`config.mk`:
```
export PLATFORM = ihp-sg13g2
export DESIGN_NAME = d_mem_sized
export DESIGN_NICKNAME = d
export VERILOG_FILES = /design/src/rtl/d_mem_sized.sv
export SDC_FILE = /design/constraint.sdc
export NUM_CORES = 1
export LEC_CHECK = 0
export ABC_AREA = 0
export ABC_CLOCK_PERIOD_IN_PS = 1400
export BUFFER_PORTS_ARGS = -buffer_cell sg13g2_buf_1
export CAP_MARGIN = 40
export CORE_AREA = 17 17 473 589
export DETAILED_ROUTE_END_ITERATION = 12
export DIE_AREA = 0 0 490 606
export GPL_TIMING_DRIVEN = 0
export HOLD_SLACK_MARGIN = 0.02
export PLACE_DENSITY = 0.68
export SYNTH_ARGS = -nofsm -noshare
export SYNTH_HDL_FRONTEND = slang
export SYNTH_SLANG_ARGS = --single-unit
```
`constraint.sdc`:
```
create_clock -name clock -period 1.4 [get_ports clock]
set_input_delay 0.14 -clock clock [delete_from_list [all_inputs] [get_ports clock]]
set_output_delay 0.14 -clock clock [all_outputs]
set_load 0.005 [all_outputs]
```
`src/rtl/d_mem_sized.sv`:
```
// Byte-addressed data memory with byte/half/word access, sign/zero-extended loads,
// programmable wait states behind a Busy/Ready handshake, and an Error pulse for rejected requests.
module d_mem_sized #(
   parameter int MemSize    = 5,
   parameter int WaitStates = 1
) (
   input  logic        clock,
   input  logic        reset,
   input  logic [31:0] Address,
   input  logic [31:0] WriteData,
   input  logic        MemRead,
   input  logic        MemWrite,
   input  logic [1:0]  Size,
   input  logic        Unsigned,
   output logic [31:0] ReadData,
   output logic        Ready,
   output logic        Error,
   output logic        Busy
);

   localparam int Words = 1 << MemSize;

   typedef enum logic [1:0] {
      S_IDLE = 2'd0,
      S_WAIT = 2'd1,
      S_DONE = 2'd2
   } state_t;

   state_t state, state_next;
   logic [3:0]  count;
   logic [31:0] addr, wdata;
   logic [1:0]  size;
   logic        uns, op_rd, op_wr;
   logic [31:0] mem [Words];

   logic               request, accept, access, err;
   logic [MemSize-1:0] index;
   logic [1:0]         lane;
   logic [3:0]         byte_en;
   logic [31:0]        lane_data, word, load_value;
   logic [7:0]         byte_val;
   logic [15:0]        half_val;

   assign request = MemRead | MemWrite;
   // The DONE cycle already accepts the next request so a held request is taken every W+2 cycles.
   assign accept  = request && ((state == S_IDLE) || (state == S_DONE));
   assign access  = (state == S_WAIT) && (count == 4'd0);
   assign index   = addr[MemSize+1:2];
   assign lane    = addr[1:0];

   assign err = (|addr[31:MemSize+2])
              | (size == 2'b11)
              | ((size == 2'b01) && addr[0])
              | ((size == 2'b10) && (addr[1:0] != 2'b00))
              | (op_rd & op_wr);

   always_comb begin
      state_next = state;
      case (state)
         S_IDLE:  if (request) state_next = S_WAIT; else state_next = S_IDLE;
         S_WAIT:  if (count == 4'd0) state_next = S_DONE; else state_next = S_WAIT;
         S_DONE:  if (request) state_next = S_WAIT; else state_next = S_IDLE;
         default: state_next = S_IDLE;
      endcase
   end

   always_comb begin
      byte_en   = 4'b0000;
      lane_data = wdata;
      case (size)
         2'b00: begin
            byte_en   = 4'b0001 << lane;
            lane_data = {4{wdata[7:0]}};
         end
         2'b01: begin
            byte_en   = 4'b0011 << lane;
            lane_data = {2{wdata[15:0]}};
         end
         2'b10: begin
            byte_en   = 4'b1111;
            lane_data = wdata;
         end
         default: begin
            byte_en   = 4'b0000;
            lane_data = wdata;
         end
      endcase
   end

   always_comb begin
      word       = mem[index];
      byte_val   = word[{lane, 3'b000} +: 8];
      half_val   = word[{addr[1], 4'b0000} +: 16];
      load_value = word;
      case (size)
         2'b00: begin
            if (uns) load_value = {24'h000000, byte_val};
            else     load_value = {{24{byte_val[7]}}, byte_val};
         end
         2'b01: begin
            if (uns) load_value = {16'h0000, half_val};
            else     load_value = {{16{half_val[15]}}, half_val};
         end
         default: load_value = word;
      endcase
   end

   always_ff @(posedge clock) begin
      if (reset) begin
         addr  <= 32'd0;
         wdata <= 32'd0;
         size  <= 2'b00;
         uns   <= 1'b0;
         op_rd <= 1'b0;
         op_wr <= 1'b0;
      end else if (accept) begin
         addr  <= Address;
         wdata <= WriteData;
         size  <= Size;
         uns   <= Unsigned;
         op_rd <= MemRead;
         op_wr <= MemWrite;
      end
   end

   always_ff @(posedge clock) begin
      if (reset) begin
         state    <= S_IDLE;
         count    <= 4'd0;
         Busy     <= 1'b0;
         Ready    <= 1'b0;
         Error    <= 1'b0;
         ReadData <= 32'd0;
      end else begin
         state <= state_next;
         Busy  <= (state_next != S_IDLE);
         Ready <= access;
         Error <= access & err;
         if (accept)
            count <= 4'(WaitStates);
         else if ((state == S_WAIT) && (count != 4'd0))
            count <= count - 4'd1;
         if (access) begin
            if (err || op_wr) ReadData <= 32'd0;
            else              ReadData <= load_value;
         end
      end
   end

   // Array has no reset; a reset on the access edge suppresses the write.
   always_ff @(posedge clock) begin
      if (access && op_wr && !err && !reset) begin
         for (int i = 0; i < 4; i++) begin
            if (byte_en[i]) mem[index][8*i +: 8] <= lane_data[8*i +: 8];
         end
      end
   end

endmodule

```
==> impl_metrics.ini, run 1 <==
[worst_setup_path]
crit_top_cell = buf_16
cp.required_ns = 1.70
cp_cell_sequence = buf_16 > buf_16 > buf_16 > buf_16 > buf_16 > buf_16 > buf_16 > buf_16 > buf_16 > buf_16 > buf_16 > buf_16 > buf_16 > buf_16 > mux4_1 > a22oi_1 > nand3_1 > buf_4 > o21ai_1 > o21ai_1
critPathLaunchType = register
slowest_delay_ns = 0.24
worstPathMaxFanout = 5
crit_type = register to register
arrival_ns = 2.65
cp-end-kind = register
rr_worst_depth = 20
r2r_slack_ns = -0.95
r2r_end = ReadData[6]
cp_slowest_cell = mux4_1

[placement]
place_congestion = 0.538
place_ws_ns = -3.45
place_area_um2 = 116000
place_inst = 6211
dp_hpwl_um = 227000
port_buffers = 104

[grt]
track_usage = 0.128
grt_pass1_wl_um = 410000
antenna_found_initial = 0
first_global_vias = 43100
gr-total-overflow = 0
grt_max_degree = 17

[cts]
cts.clk_slew.worst_paths_ns = 0.03
cts_buffer_depth = 4
cts_tree = built
numCtsBuffers = 192
clkLatencyLatePin_ns = 0.44
cts.sinks = 1138
htree_levels = 5
cts_root_buffer = buf_16

[detailed_routing]
wl_metal2_um = 142000
routed_wirelength_um = 304000
wl_metal3_um = 131000
vias = 44600
firstDrtPassIters = 5
remaining_drc_errors = 0
antenna_left = 0
initialDrtViolationCount = 4109
vias_per_cell = 6.56
routedWlPerCell_um = 44.7
route.metal4.wl_um = 28400

[synth]
synth_compound_area_frac = 0.0888
synthXorXnorAreaFrac = 0
syn_area_per_cell_um2 = 22.3
synth_cell_type_count = 35
muxShareOfSynthArea = 0.157
yosysSeqAreaShare = 0.540
synthSimpleGateAreaFrac = 0.108
synthFlopType = dfrbpq_1
synthCells = 4620
synth_comb_area_leader = multiplexers
syn-cell-area_um2 = 103000
ys_ff_latch = 1138
yosysWarnings = 1

[pwr]
p_leak_uw = 8.84
peakVddDrop_uv = 13400
powerDensity_nw_per_um2 = 599

[timing]
setup_violations = 1057
fmax_ghz = 0.425
slew_violations = 0
max-slew-margin-rel = 0.788
fin_crit_ns = 2.35
fin_crit_sh = 1.68
hold_viol = 0
setup_slack_ns = -0.953
clock_skew_ns = 0.0126
worst_pin_slew_ns = 0.533
rsz0062_at_grt = true
drv_fanout = 1
hold_slack_ns = 0.156

[cells_and_area]
finish.net_count = 6867
layout_commonest_cell = tiehi
drive_above_1_share = 0.208
fin_cells = 6810
fin_area_um2 = 139000
diodes = 0
area_delta_synth_final_pct = 34.7
final_cell_mix = tiehi, dfrbpq_1, o21ai_1

[min_path]
hp-start = reset
min_path_cells = 5
hp-class = primary input to register
holdPathEnd = ReadData[7]

[die]
start_util = 0.399
well_tap_count = 0
coreArea_um2 = 258000
num_rows = 150
fp.dieArea_um2 = 297000
die_y_um = 606
die_width_um = 490
ios = 106

[outcome]
status = complete, but fails checks
violations = max-fanout violations, negative setup slack

[run]
cap_violations = 0
[area by class of cell]
| type | count | area [um2] |
|---|---|---|
| plain buffers | 530 | 12000 |
| clock buffers | 208 | 9430 |
| fillers | 12800 | 119000 |
| inverters | 9 | 65.3 |
| multi-input cells | 2936 | 37200 |
| flip-flops and latches | 1138 | 55800 |
| tie cells | 1138 | 8260 |
| repair buffers | 851 | 16200 |
[per-stage QoR]
stage / power (uW) / util / setup TNS (ns)
finish: 83300 / 0.538 / -668.59
global route: 84600 / 0.538 / -787.62
CTS: 82800 / 0.524 / -674.10
detailed placement: 50000 / 0.450 / -909.85
global placement: 49400 / 0.439 / -498.67
floorplan: 47800 / - / -75.47
[cells in the mapped netlist (all sizes together), types with 3 or more instances]
library cell | number | area (um2)
dfrbpq | 1138 | 55700
nand2 | 1063 | 8380
o21ai | 828 | 7510
buf | 536 | 10800
mux2 | 328 | 5950
mux4 | 270 | 10300
a21oi | 112 | 1020
nor2 | 69 | 617
and2 | 45 | 408
nand2b | 41 | 372
or2 | 40 | 363
a22oi | 38 | 412
nor2b | 25 | 227
nor4 | 24 | 392
nand3 | 14 | 127
a221oi | 10 | 145
inv | 9 | 65.3
nor3 | 7 | 70.8
a21o | 6 | 76.2
nand3b | 6 | 76.2
and4 | 4 | 58.1
nand4 | 3 | 32.7
[state kept, by name (all words and copies together), names as in the netlist, 2 cells and up, named ones only]
name and cells:
addr 32, count 4, wdata 32, ReadData 32
mem 1024, size 2
[repair_timing]
item / 4_1_cts / 5_1_grt
hold buffers: 72 / 0
pin swaps: 79 / 78
gates resized for setup: 766 / 314
endpoints found under the hold margin: 77 / 0
cloned: 0 / 0
endpoints found under the setup margin: 1057 / 1059
setup buffers: 216 / 121
[logic make-up after synthesis]
logic type,count (synthesis)
AND/OR/NAND/NOR,1344
AO/OA/AOI/OAI,994
buffers and inverters,545
multiplexers,598
flip-flops,1138
other,1
[routing by layer]
| layer | GRT usage | vias to the layer above | share of wire |
|---|---|---|---|
| Metal5 | 0.00272 | - | 0.0084 |
| Metal4 | 0.0182 | 131 | 0.093 |
| Metal3 | 0.201 | 2326 | 0.43 |
| Metal2 | 0.299 | 21700 | 0.47 |
| Metal1 | - | 20500 | - |
[worst max-delay path by stage]
stage | endpoint | cells after the start | slack (ns)
after floorplan | mem[12][0] | 11 | -0.12
after global placement | ReadData[6] | 10 | -1.26
after detailed placement | ReadData[6] | 14 | -3.45
after CTS | ReadData[6] | 21 | -1.00
after global routing | ReadData[6] | 20 | -1.05
final | ReadData[6] | 20 | -0.95
[report_power, final]
group          switching (uW)  internal [uW]
registers                63.3          44300
clock network           10800          21600
logic                    3560           3010
[worst max-delay path: cells and delay by family (launching register included)]
| kind | cells | cell delay, ns |
|---|---|---|
| buffers and inverters | 15 | 1.13 |
| AOI/OAI and AO/OA | 3 | 0.50 |
| muxes | 1 | 0.24 |
| DFF | 1 | 0.20 |
| and+or+nand+nor | 1 | 0.12 |
(Power assumes the default switching activity.)
==> inputs of run 2 (changes only) <==
CTS_BUF_LIST = sg13g2_buf_8   (was not set)
==> run 2 against run 1 <==
The run still ends with max-fanout violations, negative setup slack unresolved. Global-route usage about the same. Core utilization down 1.4 points. Maximum frequency is 0.13% lower. First-iteration DRC count down 4.8%. Worst setup slack lost 0.0030 ns. Non-clock buffer count up 54. Die area unchanged. Worst hold slack got worse by 0.044 ns. Total power shrank 15%. Critical endpoint unchanged. Highest routed layer unchanged.
==> impl_metrics.ini, run 2 (synthesized netlist as in run 1, its figures left out) <==
[cts]
clkLatencyLatePin_ns = 0.49
cts_tree = built
cts.clk_slew.worst_paths_ns = 0.04
htree_levels = 5
cts.sinks = 1138
cts_buffer_depth = 4
cts_root_buffer = buf_8
numCtsBuffers = 192

[placement]
place_congestion = 0.538
place_ws_ns = -3.45
dp_hpwl_um = 227000
port_buffers = 104

[detailed_routing]
vias = 44700
routed_wirelength_um = 305000
vias_per_cell = 6.51
route.metal4.wl_um = 25400
firstDrtPassIters = 5
remaining_drc_errors = 0
routedWlPerCell_um = 44.4
wl_metal2_um = 145000
wl_metal3_um = 133000
antenna_left = 0
initialDrtViolationCount = 3913
top_layer_used = Metal5

[outcome]
violations = max-fanout violations, negative setup slack
status = complete, but fails checks

[timing]
slew_violations = 0
fin_crit_ns = 2.36
setup_violations = 1056
fmax_ghz = 0.424
fin_crit_sh = 1.68
rsz0062_at_grt = true
clock_skew_ns = 0.0162
max-slew-margin-rel = 0.772
drv_fanout = 1
worst_pin_slew_ns = 0.571
setup_slack_ns = -0.956
hold_viol = 0

[cells_and_area]
drive_above_1_share = 0.207
layout_commonest_cell = tiehi
area_delta_synth_final_pct = 31.3
fillCellCount = 13200
multi_input_area_um2 = 37200
final_cell_mix = tiehi, dfrbpq_1, o21ai_1
finish.net_count = 6921
regMostFlops = mem
largest_register_ff_count = 1024
regArea_um2 = 55800

[die]
start_util = 0.399
die_y_um = 606
die_width_um = 490
well_tap_count = 0
num_rows = 150
fp.dieArea_um2 = 297000
ios = 106
coreArea_um2 = 258000

[worst_setup_path]
path_buf_inv = 8
slowest_delay_ns = 0.45
arrival_ns = 2.71
r2r_slack_ns = -0.96
critPathLaunchType = register
crit_type = register to register
worstPathMaxFanout = 8
cpLargestDelayFamily = buffers and inverters
cp.required_ns = 1.76
cp_cell_sequence = buf_8 > buf_16 > buf_16 > inv_2 > buf_8 > buf_2 > buf_1 > nor2_1 > a21oi_1 > nand3_1 > buf_4 > o21ai_1 > o21ai_1
cp-end-kind = register
cp_slowest_cell = buf_1

[grt]
first_global_vias = 43100
gr-total-overflow = 0
antenna_found_initial = 0
grt_pass1_wl_um = 410000
grt_max_degree = 17
track_usage = 0.128

[pwr]
power_uw = 70600
powerDensity_nw_per_um2 = 521
p_leak_uw = 8.93
peakVddDrop_uv = 15500

[min_path]
hp-class = primary input to register

[run]
cap_violations = 0
[run 2: changes by cell type in the layout (fill, tap and decap cells not counted), moves of 2 or more]
cell,before,now
buf_8,258,496
buf_16,536,333
buf_1,493,534
buf_2,146,124
nor2_1,29,33
nor2_2,40,36
antennanp,0,2
inv_1,6,8
nand2_1,763,765
nand2_2,300,298
[run 2: through the flow]
step	instance area [um2]	std cells	TNS, ns	hold slack [ns]	util
after floorplan	113000	5757	-75.47	0.246	-
after global placement	113000	5861	-498.67	0.270	0.439
after detailed placement	116000	6211	-909.85	0.275	0.450
after CTS	132000	6748	-682.31	0.0371	0.512
after global routing	135000	6866	-812.60	0.0297	0.525
final	135000	6868	-711.91	0.112	0.525
[run 2: worst paths after layout]
path / from / end / cells past startpoint
setup / recovery: register / ReadData[6] / 13
hold / removal: reset / ReadData[7] / 5
setup reg to reg: register / ReadData[6] / 13
hold reg to reg: mem[12][28] / mem[12][28] / 2
[run 2: timing repair]
action,CTS,global route
setup endpoints to repair,1057,1082
gates resized for setup,839,263
hold buffers,72,0
endpoints found under the hold margin,77,0
setup buffers,256,130
pin swaps,88,46
[run 2: tightest hold or removal path, delay by kind of cell]
kind | cells | cell delay (ns)
AOI/OAI and AO/OA | 1 | 0.08
buffers and inverters | 2 | 0.21
and+or+nand+nor | 2 | 0.14
[run 2: power by group]
group / internal [uW] / switching [uW]
logic: 2970 / 3570
registers: 44100 / 62.6
clock network: 10900 / 8940
[run 2: layout make-up]
type / instances / share of cell area
antenna: 2 / 0.0000804
timing repair buffer: 903 / 0.126
clock inverter: 3 / 0.000161
tie: 1138 / 0.0610
multi-input combinational: 2936 / 0.274
buffer: 532 / 0.0900
sequential: 1138 / 0.412
inverter: 9 / 0.000482
clock buffer: 207 / 0.0360
[run 2: per-layer routing]
metal	up-vias	GRT usage
Metal5	-	0.000936
Metal4	80	0.0163
Metal3	2227	0.205
Metal2	21800	0.299
Metal1	20600	-
